### src/rtl/hazard_ctrl.sv
// rtl/hazard_ctrl.sv - pipeline hazard/stall/flush scheduler for the r200 core
//
// Sequences the IF/ID, ID/EX and EX/MEM pipeline registers:
//   - load-use hazard: one-cycle bubble into ID/EX while PC and IF/ID hold
//   - data memory busy: whole front of the pipe holds until mem_ready
//   - taken branch / jump: flush wrong-path IF/ID (FLUSH_CYCLES cycles) and ID/EX
// Ports:
//   clk, rst                      clock, synchronous active-high reset
//   id_rs1addr/id_rs2addr         source registers of the ID instruction
//   id_uses_rs1/id_uses_rs2       ID instruction actually reads rs1/rs2
//   ex_rdaddr/ex_regwr/ex_isload  destination info of the EX instruction
//   ex_brtaken/ex_willjmp         EX redirects the fetch stream
//   mem_req/mem_ready             MEM stage data-memory handshake
//   pc_stall..ex_mem_stall        hold controls
//   if_id_flush/id_ex_flush       invalidate controls
//   mem_timeout                   sticky: a memory wait reached MEM_TIMEOUT cycles
//   stall_cnt/flush_cnt           saturating perf counters
module hazard_ctrl #(
  parameter int FLUSH_CYCLES = 2,
  parameter int MEM_TIMEOUT  = 255
) (
  input  logic        clk,
  input  logic        rst,
  input  logic [4:0]  id_rs1addr,
  input  logic [4:0]  id_rs2addr,
  input  logic        id_uses_rs1,
  input  logic        id_uses_rs2,
  input  logic [4:0]  ex_rdaddr,
  input  logic        ex_regwr,
  input  logic        ex_isload,
  input  logic        ex_brtaken,
  input  logic        ex_willjmp,
  input  logic        mem_req,
  input  logic        mem_ready,
  output logic        pc_stall,
  output logic        if_id_stall,
  output logic        id_ex_stall,
  output logic        ex_mem_stall,
  output logic        if_id_flush,
  output logic        id_ex_flush,
  output logic        mem_timeout,
  output logic [15:0] stall_cnt,
  output logic [15:0] flush_cnt
);

  typedef enum logic [1:0] {
    RUN      = 2'd0,
    LOAD_USE = 2'd1,
    MEM_WAIT = 2'd2,
    REDIRECT = 2'd3
  } state_t;

  localparam logic [7:0] TIMEOUT_VAL = MEM_TIMEOUT[7:0];
  localparam logic [1:0] FLUSH_INIT  = 2'(FLUSH_CYCLES - 1);

  state_t      state_q, state_d;
  logic [7:0]  wait_cnt_q, wait_cnt_d;
  logic [1:0]  flush_ctr_q, flush_ctr_d;
  logic        timeout_q, timeout_d;
  logic [15:0] stall_cnt_q, stall_cnt_d;
  logic [15:0] flush_cnt_q, flush_cnt_d;

  logic memwait, redirect, loaduse;
  logic s_pc, s_ifid, s_idex, s_exmem, f_ifid, f_idex;
  logic flush_event;
  logic [7:0] wait_inc;

  assign memwait  = mem_req & ~mem_ready;
  assign redirect = ex_brtaken | ex_willjmp;
  assign loaduse  = ex_isload & ex_regwr & (ex_rdaddr != 5'd0) &
                    ((id_uses_rs1 & (id_rs1addr == ex_rdaddr)) |
                     (id_uses_rs2 & (id_rs2addr == ex_rdaddr)));

  // Counter is zero outside MEM_WAIT, so the entry cycle counts as the first wait cycle.
  assign wait_inc = (wait_cnt_q == 8'hFF) ? 8'hFF : wait_cnt_q + 8'd1;

  always_comb begin
    state_d     = state_q;
    wait_cnt_d  = 8'd0;
    flush_ctr_d = flush_ctr_q;
    timeout_d   = timeout_q;
    s_pc        = 1'b0;
    s_ifid      = 1'b0;
    s_idex      = 1'b0;
    s_exmem     = 1'b0;
    f_ifid      = 1'b0;
    f_idex      = 1'b0;
    flush_event = 1'b0;

    if (memwait || (state_q == MEM_WAIT && !mem_ready)) begin
      // Holding for memory; redirect/loaduse wait until the access completes.
      s_pc       = 1'b1;
      s_ifid     = 1'b1;
      s_idex     = 1'b1;
      s_exmem    = 1'b1;
      wait_cnt_d = wait_inc;
      state_d    = MEM_WAIT;
      if (wait_inc == TIMEOUT_VAL) begin
        timeout_d = 1'b1;
      end
    end else if (redirect) begin
      f_ifid      = 1'b1;
      f_idex      = 1'b1;
      flush_event = 1'b1;
      flush_ctr_d = FLUSH_INIT;
      state_d     = (FLUSH_CYCLES > 1) ? REDIRECT : RUN;
    end else if (state_q == REDIRECT) begin
      // ID holds a wrong-path instruction here, so any loaduse is ignored.
      f_ifid = 1'b1;
      if (flush_ctr_q <= 2'd1) begin
        state_d = RUN;
      end else begin
        flush_ctr_d = flush_ctr_q - 2'd1;
      end
    end else if (loaduse && state_q != LOAD_USE) begin
      s_pc    = 1'b1;
      s_ifid  = 1'b1;
      s_idex  = 1'b1;
      state_d = LOAD_USE;
    end else begin
      state_d = RUN;
    end

    stall_cnt_d = (s_pc && stall_cnt_q != 16'hFFFF) ? stall_cnt_q + 16'd1 : stall_cnt_q;
    flush_cnt_d = (flush_event && flush_cnt_q != 16'hFFFF) ? flush_cnt_q + 16'd1 : flush_cnt_q;
  end

  always_ff @(posedge clk) begin
    if (rst) begin
      state_q     <= RUN;
      wait_cnt_q  <= 8'd0;
      flush_ctr_q <= 2'd0;
      timeout_q   <= 1'b0;
      stall_cnt_q <= 16'd0;
      flush_cnt_q <= 16'd0;
    end else begin
      state_q     <= state_d;
      wait_cnt_q  <= wait_cnt_d;
      flush_ctr_q <= flush_ctr_d;
      timeout_q   <= timeout_d;
      stall_cnt_q <= stall_cnt_d;
      flush_cnt_q <= flush_cnt_d;
    end
  end

  assign pc_stall     = s_pc    & ~rst;
  assign if_id_stall  = s_ifid  & ~rst;
  assign id_ex_stall  = s_idex  & ~rst;
  assign ex_mem_stall = s_exmem & ~rst;
  assign if_id_flush  = f_ifid  & ~rst;
  assign id_ex_flush  = f_idex  & ~rst;
  assign mem_timeout  = timeout_q;
  assign stall_cnt    = stall_cnt_q;
  assign flush_cnt    = flush_cnt_q;

endmodule

### config.mk
export PLATFORM = ihp-sg13g2
export DESIGN_NAME = hazard_ctrl
export DESIGN_NICKNAME = d
export VERILOG_FILES = /design/src/rtl/hazard_ctrl.sv
export SDC_FILE = /design/constraint.sdc
export NUM_CORES = 1
export LEC_CHECK = 0
export CORE_ASPECT_RATIO = 1.25
export CORE_MARGIN = 17
export CORE_UTILIZATION = 60
export CTS_BUF_LIST = sg13g2_buf_4 sg13g2_buf_8
export DETAILED_ROUTE_END_ITERATION = 16
export DONT_BUFFER_PORTS = 1
export MAX_ROUTING_LAYER = Metal4
export PLACE_DENSITY = 0.82
export REMOVE_ABC_BUFFERS = 1
export SYNTH_ARGS = -nofsm -noshare
export SYNTH_HDL_FRONTEND = slang
export SYNTH_SLANG_ARGS = --single-unit
### constraint.sdc
create_clock -name clk -period 1.55 [get_ports clk]
set_input_delay 0.155 -clock clk [delete_from_list [all_inputs] [get_ports clk]]
set_output_delay 0.155 -clock clk [all_outputs]
set_load 0.02 [all_outputs]
==> run summary, run 1 <==
The I/O pin count came out at 64. In the final routing, the length of wire on Metal2 measures 4570 um. The effective utilization at floorplan was 0.622; the clock-pin transition on the worst setup and hold timing paths was 40 ps. The average cell area after synthesis was 16.7 um^2; the number of max-capacitance violations reported was 0. The worst-case IR drop observed on VDD is 0.00336 V.

The sequential share of the synthesized area came out at 0.485. For the worst-case headroom to the max-slew limit, the log shows 0.893. Setup total negative slack on the finished layout was measured at 0 ps. Tap insertion was completed with 0 tapcells. Part of the cycle the worst path needs: 0.918. The timing-limited maximum frequency came out at 703 MHz. The power density over cell area came out at 423 nW/um^2. The number of design-rule violations left by the first detailed-router iteration is 127. The critical path goes through and4_1, nand4_1, nor4_2, nand4_1, xor2_1, nor2_1.

The clock tree root buffer cell was buf_4. On the critical path, the stage with the largest delay is an instance of nand4_1. The synthesized netlist occupies a cell area of 4540 um^2. The critical path is of the reg2reg type.

The run gives 1974 as the via count of the first global-routing pass. The run gives 5.31 ps as the worst-case clock skew. The run finished with clean final reports. The number of clock buffers added by TritonCTS is 9. The run gives 0.741 as the routability-driven placement congestion ratio.

The Metal2 global-route usage is 0.216. For the final number of max-transition violations, the log shows 0. At the later pin of the worst-skew pair, clock insertion delay measures 230 ps. Using the TritonRoute via totals, the vias-per-cell ratio works out to 5.77. The net count of the finished layout is 372.

STA classifies the critical path startpoint as a flop. The count of nets left with antenna violations once routing finished came out at 0. The final critical delay including setup and external delays was 1420 ps; the floorplan core area was 7300 um^2.

The H-tree generated during clock tree synthesis spans 3 levels. The estimated wirelength of the detail-placed design came out at 6100 um. The final layout contains routed wiring with a total length of 8000 um.

The logs give 1660 ps for the required time at the worst-slack endpoint and 151 nW for the static leakage. Cell type with the highest occurrence count on the critical path: nand4_1. STA classifies the critical path endpoint as a flop. The first global-routing pass estimated 12900 um of wire. Entering global routing, the biggest net connects 23 pins. In the detailed route, the total length drawn on Metal4 is 252 um.

The die covers 14700 um^2. The synthesis-stage register bit count came out at 45. Share of post-route cells with drive strength above 1: 0.0575. The logs give 0.111 for the Metal3 global-route usage and 4 for the first-pass detailed-route iteration total. The number of cell rows is 25, and the number of antenna violations at the first check in global routing is 0.

The worst hold path class is in2reg. The worst hold slack across all endpoints is 44.8 ps, and the total inserted antenna cells is 0. The total of buffers placed on input and output ports works out to 0. The leading register cell type out of synthesis was dfrbpq_1. The number of clock sinks came out at 45. The count of synthesis-stage warnings from yosys was 1.

TritonCTS built the clock tree. The actual slew at the worst max-slew pin was 267 ps; the total congestion overflow was 0. Cell count after synthesis: 272. The overall global routing resource usage is 0.109, and the setup violation total in the final timing report is 0. The longest clock path from root to sink contains 2 buffers. The die is 131 um tall.

Summed over all nets, wire length on Metal3 after detailed routing comes to 3180 um. The routed wire length per instance works out to 23.0 um. For the worst setup path, the data arrival time is 1530 ps. In this run the worst path has a maximum fanout of 6. From left edge to right edge, the die measures 112 um. For the final hold violation count, the log shows 0. Delay contributed by the slowest stage of the critical path: 260 ps. Max-fanout violation count: 0.

Across all layers, the routed design uses 2007 vias. Setup repair after global routing left no endpoint under its margin. The area growth from synthesis to layout is 14.0%.

The fraction of Metal4 tracks used by global routing is 0. The number of distinct standard cells referenced by the synthesized netlist is 30. In this run the most used layer during global routing was Metal2. The top cell types in the final layout, fill and taps aside, are dfrbpq_1, tiehi, nor2_1.

In the routed design, unresolved DRC markers number 0.
-- per-layer routing --
| layer | vias to the layer above | part of all wire |
|---|---|---|
| Metal1 | 1088 | - |
| Metal2 | 879 | 0.57 |
| Metal3 | 40 | 0.40 |
| Metal4 | 0 | 0.031 |
| Metal5 | - | 0 |
-- critical path, delay by kind of cell, from the launching register on --
kind | cells | cell delay, ps
flip-flops | 1 | 190
XOR/XNOR | 1 | 130
AND/OR/NAND/NOR | 5 | 980
-- synth_stat cells, drive strengths merged (6+ instances only) --
master | number | area share
dfrbpq | 45 | 0.49
nor2 | 35 | 0.056
a21oi | 20 | 0.040
xor2 | 20 | 0.064
nand3 | 19 | 0.038
nand2 | 15 | 0.025
nand4 | 15 | 0.036
nor2b | 14 | 0.029
inv | 12 | 0.014
buf | 11 | 0.022
and4 | 8 | 0.026
mux2 | 8 | 0.032
a21o | 7 | 0.020
xnor2 | 7 | 0.022
and2 | 6 | 0.012
nand2b | 6 | 0.012
nor3 | 6 | 0.014
nor4 | 6 | 0.024
-- worst paths after layout --
check | startpoint | endpoint | slack [ps] | depth (start not counted)
hold reg to reg | flush_ctr_q[1]$_SDFFE_PP0P_ | flush_ctr_q[1]$_SDFFE_PP0P_ | 280 | 2
setup reg to reg | flush_cnt[3]$_SDFFE_PP0P_ | flush_cnt[11]$_SDFFE_PP0P_ | 130 | 6
hold / removal | rst | stall_cnt[12]$_SDFFE_PP0P_ | 40 | 2
setup / recovery | flush_cnt[3]$_SDFFE_PP0P_ | flush_cnt[11]$_SDFFE_PP0P_ | 130 | 6
-- where the power goes --
part	internal, W	total [W]	switching [W]
Sequential	0.00159	0.00159	0.00000644
Combinational	0.0000442	0.000125	0.0000805
Clock	0.000219	0.000469	0.000250
Total	0.00185	0.00219	0.000337
-- layout make-up --
cell class | count | area [um^2]
clock buffers | 9 | 131
inverters | 12 | 65.3
repair buffers | 31 | 252
multi-input cells | 203 | 2180
flip-flops and latches | 45 | 2200
fillers | 363 | 2130
tie cells | 45 | 327
clock inverters | 3 | 16.3
-- per-stage QoR --
step                       util  cells  worst slack, ps  total power (W)  area [um^2]
after floorplan               -    305            -18.0          0.00170         4760
after global placement    0.676    329              179          0.00172         4940
after detailed placement  0.676    329              153          0.00172         4940
after CTS                 0.702    343             28.3          0.00220         5130
after global routing      0.709    348             7.47          0.00226         5180
final                     0.709    348              128          0.00219         5180
-- cell families (layout without fill, tap and decap cells) --
family                    after synthesis  after routing  share of synthesized area
and+or+nand+nor                       133            133                      0.279
AOI/OAI and AO/OA                      35             35                     0.0795
xor gates and xnor gates               27             27                     0.0863
other                                   1             45                    0.00160
buffers and inverters                  23             55                     0.0364
muxes                                   8              8                     0.0320
DFF                                    45             45                      0.485
-- state kept, by name, indices dropped and copies added (netlist names) --
signal	cells
flush_cnt	16
flush_ctr_q	2
mem_timeout	1
stall_cnt	16
state_q	2
wait_cnt_q	8
-- timing repair --
item / CTS / global route
hold endpoints to repair: 21 / 0
pin swaps: 0 / 1
setup buffers: 0 / 2
hold buffers: 2 / 0
resized for setup: 2 / 2
endpoints found under the setup margin: 3 / 5
No activity file was read; power rests on OpenSTA's default activity.
==> run 2, diff against run 1 <==
--- a/config.mk
+++ b/config.mk
@@ -7,12 +7,13 @@
 export LEC_CHECK = 0
 export CORE_ASPECT_RATIO = 1.25
 export CORE_MARGIN = 17
-export CORE_UTILIZATION = 60
+export CORE_UTILIZATION = 58
 export CTS_BUF_LIST = sg13g2_buf_4 sg13g2_buf_8
 export DETAILED_ROUTE_END_ITERATION = 16
 export DONT_BUFFER_PORTS = 1
 export MAX_ROUTING_LAYER = Metal4
-export PLACE_DENSITY = 0.82
+export PLACE_DENSITY = 0.83
+export RECOVER_POWER = 100
 export REMOVE_ABC_BUFFERS = 1
 export SYNTH_ARGS = -nofsm -noshare
 export SYNTH_HDL_FRONTEND = slang
==> constraint.sdc (replaced) <==
create_clock -name clk -period 1.3 [get_ports clk]
set_input_delay 0.13 -clock clk [delete_from_list [all_inputs] [get_ports clk]]
set_output_delay 0.13 -clock clk [all_outputs]
set_load 0.02 [all_outputs]
==> run summary, run 2 (synthesized netlist as in run 1, its figures left out) <==
The routed via count divided by cell count works out to 5.61. Final core area utilization: 0.753. Derived from the worst setup path, the maximum achievable clock frequency is 752 MHz.

The first-pass detailed-route iteration total was 4; the maximum clock path buffer count was 2. The tools report the final number of max-transition violations as 0. Summing all multi-input logic gate instances after layout gives 2200 um^2. Wires add up to 8860 um. In this run, post-CTS hold repair placed 3 buffers. The worst-case headroom to the max-slew limit is 0.897. VDD sags by at most 0.00532 V. The checks that failed: negative hold slack, negative setup slack.

After detailed routing, the average wire length per cell comes to 22.6 um. The cell sitting at the root of the clock tree is a buf_4. For this design the top-level I/O count stands at 64.

The overall power is 0.00262 W. The power density over cell area was 468 nW/um^2; the count of non-filler cells in the finished layout was 392. For this run the aggregate overflow at the end of global routing stands at 0.

The path class of the tightest hold or removal check is in2reg. For this floorplan the total number of well-tap instances is 0. Final hold violation count: 23.

The tools report the area of the die as 15000 um^2. The run gives 0 as the count of nets left with antenna violations after detail routing. CTS saw 45 sinks. The tools report the routed via count as 2198.

The run gives 0 as the number of antenna violations at the first check in global routing. The insertion delay of the later-clocked pin in the worst-skew pair was 230 ps; the final critical delay including setup and external delays was 1330 ps. In this run the core area contains 25 standard-cell rows. Endpoint class of the critical path: a flop. The logs give 3 for the H-tree depth and 7440 um^2 for the floorplan core area. TritonCTS buffer count: 9. The tools report the final setup slack of the worst path as -29.1 ps. For the pin with the worst max-slew slack, the measured transition is 258 ps. The total of buffers placed on input and output ports is 0. The peak fanout along the critical path is 2. The estimated wirelength of the detail-placed design is 6540 um.

The worst-case clock skew is 6.56 ps. The filler cell count was 335. The part of the cycle the worst path needs works out to 1.02. The routability-driven placement congestion ratio was 0.727.

The logs give 0 for the total inserted antenna cells and 2210 um^2 for the sequential standard cell area. Max-cap violations in this run came to 0. Effective utilization at floorplan: 0.610. The number of design-rule violations left by the first detailed-router iteration was 137; the required time at the worst-slack endpoint was 1410 ps. The overall die height works out to 133 um. Including well taps, the total number of placed cells is 352. The run finished, with violations left.

Setup repair after global routing could not meet its margin everywhere. Setup violations remaining at the end of the flow were counted as 5. The worst hold slack across all endpoints was -47.6 ps. Commonest non-fill, non-tap cell in the layout: buf_1. In the routed design, unresolved DRC markers number 0. By startpoint and endpoint, the worst setup path is classified as reg2reg.

The die is 113 um wide. The first-pass GRT wire length is 13600 um, and the pin count of the biggest net entering global routing is 47. The run gives 416 as the final-stage net count. The tools report the arrival time reported for the critical path endpoint as 1430 ps. The top cell types in the final layout, fill and taps aside, are buf_1, tiehi, dfrbpq_1.

The startpoint class of the critical path is a flop. The run gives 0.112 as the overall global routing resource usage. The max-fanout violation count was 0. The via count of the first global-routing pass is 2161. The share of post-route cells with drive strength above 1 was 0.107; the clock-pin transition on the worst setup and hold timing paths was 50 ps.

The tools report the static leakage as 140 nW. Compared with the post-synthesis result, the final layout area differs by 23.3%. TritonCTS built the clock tree.
[run 2: worst paths after layout]
| path | startpoint | end | slack [ps] | cells past startpoint |
|---|---|---|---|---|
| min reg2reg | flush_ctr_q[1]$_SDFFE_PP0P_ | flush_ctr_q[1]$_SDFFE_PP0P_ | 280 | 2 |
| max | flush_cnt[0]$_SDFFE_PP0P_ | flush_cnt[9]$_SDFFE_PP0P_ | -30 | 9 |
| min | rst | stall_cnt[6]$_SDFFE_PP0P_ | -50 | 1 |
| max reg2reg | flush_cnt[0]$_SDFFE_PP0P_ | flush_cnt[9]$_SDFFE_PP0P_ | -30 | 9 |
[run 2: repair_timing]
item	CTS	global route
endpoints found under the hold margin	26	24
cloned	0	0
setup endpoints to repair	15	26
resized for setup	7	21
setup buffers	13	15
pin swaps	6	23
[run 2: critical path: stages (launching register included)]
cell and delay (ps):
dfrbpq_1 190, and4_1 180, nand4_1 110, buf_2 120, nor4_2 170, buf_1 120
buf_2 90, nand2_2 50, xor2_1 110, nor2_1 70
[run 2: area by class of cell]
type / count / area share
sequential: 45 / 0.395
multi-input combinational: 203 / 0.393
timing repair buffer: 75 / 0.116
tie: 45 / 0.0583
clock buffer: 9 / 0.0233
inverter: 12 / 0.0117
clock inverter: 3 / 0.00292
[run 2: per-stage QoR]
stage	worst slack [ps]	hold slack (ps)	TNS, ps	area [um^2]
finish	-29.1	-47.6	-91.7	5600
global route	-109	-56.9	-1300	5600
CTS	4.58	-51.0	0	5440
detailed placement	-39.9	200	-189	5110
global placement	-18.7	205	-77.1	5110
floorplan	-243	183	-1120	4760
[run 2: power by group]
group          switching [W]  total, W  internal (W)
Clock               0.000304  0.000565      0.000261
Combinational      0.0000947  0.000157     0.0000620
Sequential        0.00000818   0.00190       0.00189
Total               0.000406   0.00262       0.00222
[run 2: per-layer routing]
metal / GRT usage / wire [um]
Metal2: 0.214 / 4970
Metal3: 0.119 / 3580
Metal4: 0 / 309
Metal5: - / 0
==> run 3, diff against run 2 <==
--- a/config.mk
+++ b/config.mk
@@ -12,7 +12,7 @@
 export DETAILED_ROUTE_END_ITERATION = 16
 export DONT_BUFFER_PORTS = 1
 export MAX_ROUTING_LAYER = Metal4
-export PLACE_DENSITY = 0.83
+export PLACE_DENSITY = 0.84
 export RECOVER_POWER = 100
 export REMOVE_ABC_BUFFERS = 1
 export SYNTH_ARGS = -nofsm -noshare
==> run summary, run 3 (synthesized netlist as in run 1, its figures left out) <==
For the total routed wire length on the Metal2 layer, the log shows 5440 um. In the routed layout, each cell is associated on average with a via count of 5.80. The total inserted antenna cells was 0; the insertion delay of the later-clocked pin in the worst-skew pair was 230 ps. Summing all placed instances gives a cell area of 5110 um^2.

The run gives 0 as the detailed-route DRC error count. After the flow finishes, the layout carries non-filler instances totaling 392. The final setup slack of the worst path was -79.8 ps.

The TritonCTS buffer count is 9, and the final-stage net count is 416. Power spread over the standard cell area amounts to 471 nW/um^2. The library cell used most frequently in the layout, excluding fill and tap cells, is buf_1.

The share of post-route cells with drive strength above 1 is 0.102. The total congestion overflow came out at 0. Detailed placement finished with a half-perimeter wire length of 6660 um. The delay contributed by the slowest stage of the critical path is 210 ps, and the routed via count is 2274. The library cells used most frequently in the layout, excluding fill and tap cells, are buf_1, tiehi, dfrbpq_1. The effective utilization at floorplan is 0.610. Final hold violation count: 0. The area of the die was 15000 um^2.

The portion of total power attributed to sequential cells came out at 0.714. Traced cell by cell, the critical path runs through nand4_1, nor4_2, buf_2, nand2_1, o21ai_1, buf_2, a21o_1, a21oi_2. The max-fanout violation count is 1. The layout-stage area growth over the synthesis result works out to 24.4%. Endpoint class of the critical path: a flop. In this run the static leakage power is 140 nW. TritonCTS built the clock tree. The logs give 0.117 for the overall global routing resource usage and 0.000424 W for the switching component of the power. The actual slew at the worst max-slew pin came out at 529 ps. Setup repair after global routing could not meet its margin everywhere. The cell type with the highest occurrence count on the critical path is buf_2.

Of all nets on the critical path, the largest fanout is 7. The category of the critical setup timing path was reg2reg. The first routing iteration left 170 violations. For the internal power consumption, the log shows 0.00224 W. The number of cell rows was 25; the clock-pin transition on the worst setup and hold timing paths was 50 ps. For the number of max-capacitance violations reported, the log shows 0.

The slowest stage of the critical path belongs to the cell dfrbpq_1. Based on the critical path, the design can be clocked at up to 725 MHz. The final number of max-transition violations is 0, and the placed cell count is 352. The routed wire length per instance works out to 24.1 um. The number of antenna violations at the first check in global routing was 0; the final design area excluding fillers was 5650 um^2.

For the portion of total power attributed to the clock network, the log shows 0.214. The startpoint class of the critical path was a flop. The core region is 7440 um^2. The run gives -303 ps as the setup TNS. Worst hold path class: in2reg. Data on the critical path arrives at its endpoint at 1460 ps.

The final reports fail on max-fanout violations, negative setup slack. Setup violations remaining at the end of the flow were counted as 13. In the detailed route, the total length drawn on Metal3 is 3510 um.

The first detailed-routing pass ran for 4 iterations. The horizontal die dimension works out to 113 um. The clock arrives with 7.66 ps of skew.

Counting along the longest clock path gives a buffer depth of 2. The clock tree root buffer cell was buf_4. The die is 133 um tall. The maximum ir drop on the vdd rail was 0.00503 V. Logic gate share of total power: 0.072.

The via count of the first global-routing pass was 2252. The flow inserted 0 tap cells. The run finished, with violations left.

The routed design has 9440 um of wire. Input and output buffers added on the ports amount to 0. At the placement stage, the worst setup path has a slack of -25.6 ps. The worst-case headroom to the max-slew limit was 0.789; the routability-driven placement congestion ratio was 0.732. CTS saw 45 sinks. The detail route stage leaves a number of antenna-violating nets equal to 0. The first global-routing pass estimated 14200 um of wire. Wire length on Metal4: 482 um. The required time at the worst-slack endpoint came out at 1380 ps. After layout, the minimum clock period comes to 1380 ps. The logs give 0.760 for the final core area utilization and 3 for the H-tree depth. The part of the cycle the worst path needs is 1.06, and the I/O pin count is 64. The share of total power consumed by net switching works out to 0.159.

Entering global routing, the biggest net connects 47 pins.
==> run 3: critical path, delay by kind of cell (launching register included) <==
kind	cells	cell delay [ps]
compound gates	3	290
buf+inv	2	300
flops	1	210
simple gates	3	430
==> run 3: stage by stage <==
stage	power, W	hold slack, ps
6_report	0.00266	18.4
5_1_grt	0.00275	3.74
4_1_cts	0.00263	-46.8
3_5_place_dp	0.00206	203
3_3_place_gp	0.00205	200
2_1_floorplan	0.00202	183
==> run 3: area by class of cell <==
class                      count  area [um^2]
clock buffer                   9          131
timing repair buffer          75          700
tie                           45          327
clock inverter                 3         16.3
fill                         327         1790
sequential                    45         2210
multi-input combinational    203         2200
inverter                      12         67.1
==> run 3: final timing paths <==
check / cells past startpoint / slack (ps) / from / to
setup / recovery: 8 / -80 / stall_cnt[6]$_SDFFE_PP0P_ / stall_cnt[11]$_SDFFE_PP0P_
hold / removal: 2 / 20 / rst / flush_ctr_q[1]$_SDFFE_PP0P_
setup reg to reg: 8 / -80 / stall_cnt[6]$_SDFFE_PP0P_ / stall_cnt[11]$_SDFFE_PP0P_
hold reg to reg: 2 / 290 / flush_ctr_q[1]$_SDFFE_PP0P_ / flush_ctr_q[1]$_SDFFE_PP0P_
==> run 3: timing repair <==
action	4_1_cts	5_1_grt
endpoints found under the hold margin	26	23
setup buffers	16	14
hold buffers	3	1
pin swaps	4	27
gates resized for setup	6	28
setup endpoints to repair	12	33
==> run 3: per-layer routing <==
metal	GRT usage	share of wire	vias up
Metal3	0.115	0.37	77
Metal2	0.236	0.58	1023
Metal1	-	-	1174
Metal5	-	0	-
Metal4	0	0.051	0
==> run 3: power by group through the flow <==
stage	logic [W]	clock network (W)	registers [W]
after floorplan	0.0000881	0	0.00194
after global placement	0.000130	0	0.00192
after detailed placement	0.000134	0	0.00192
after CTS	0.000149	0.000583	0.00190
after global routing	0.000212	0.000636	0.00190
final	0.000192	0.000570	0.00190
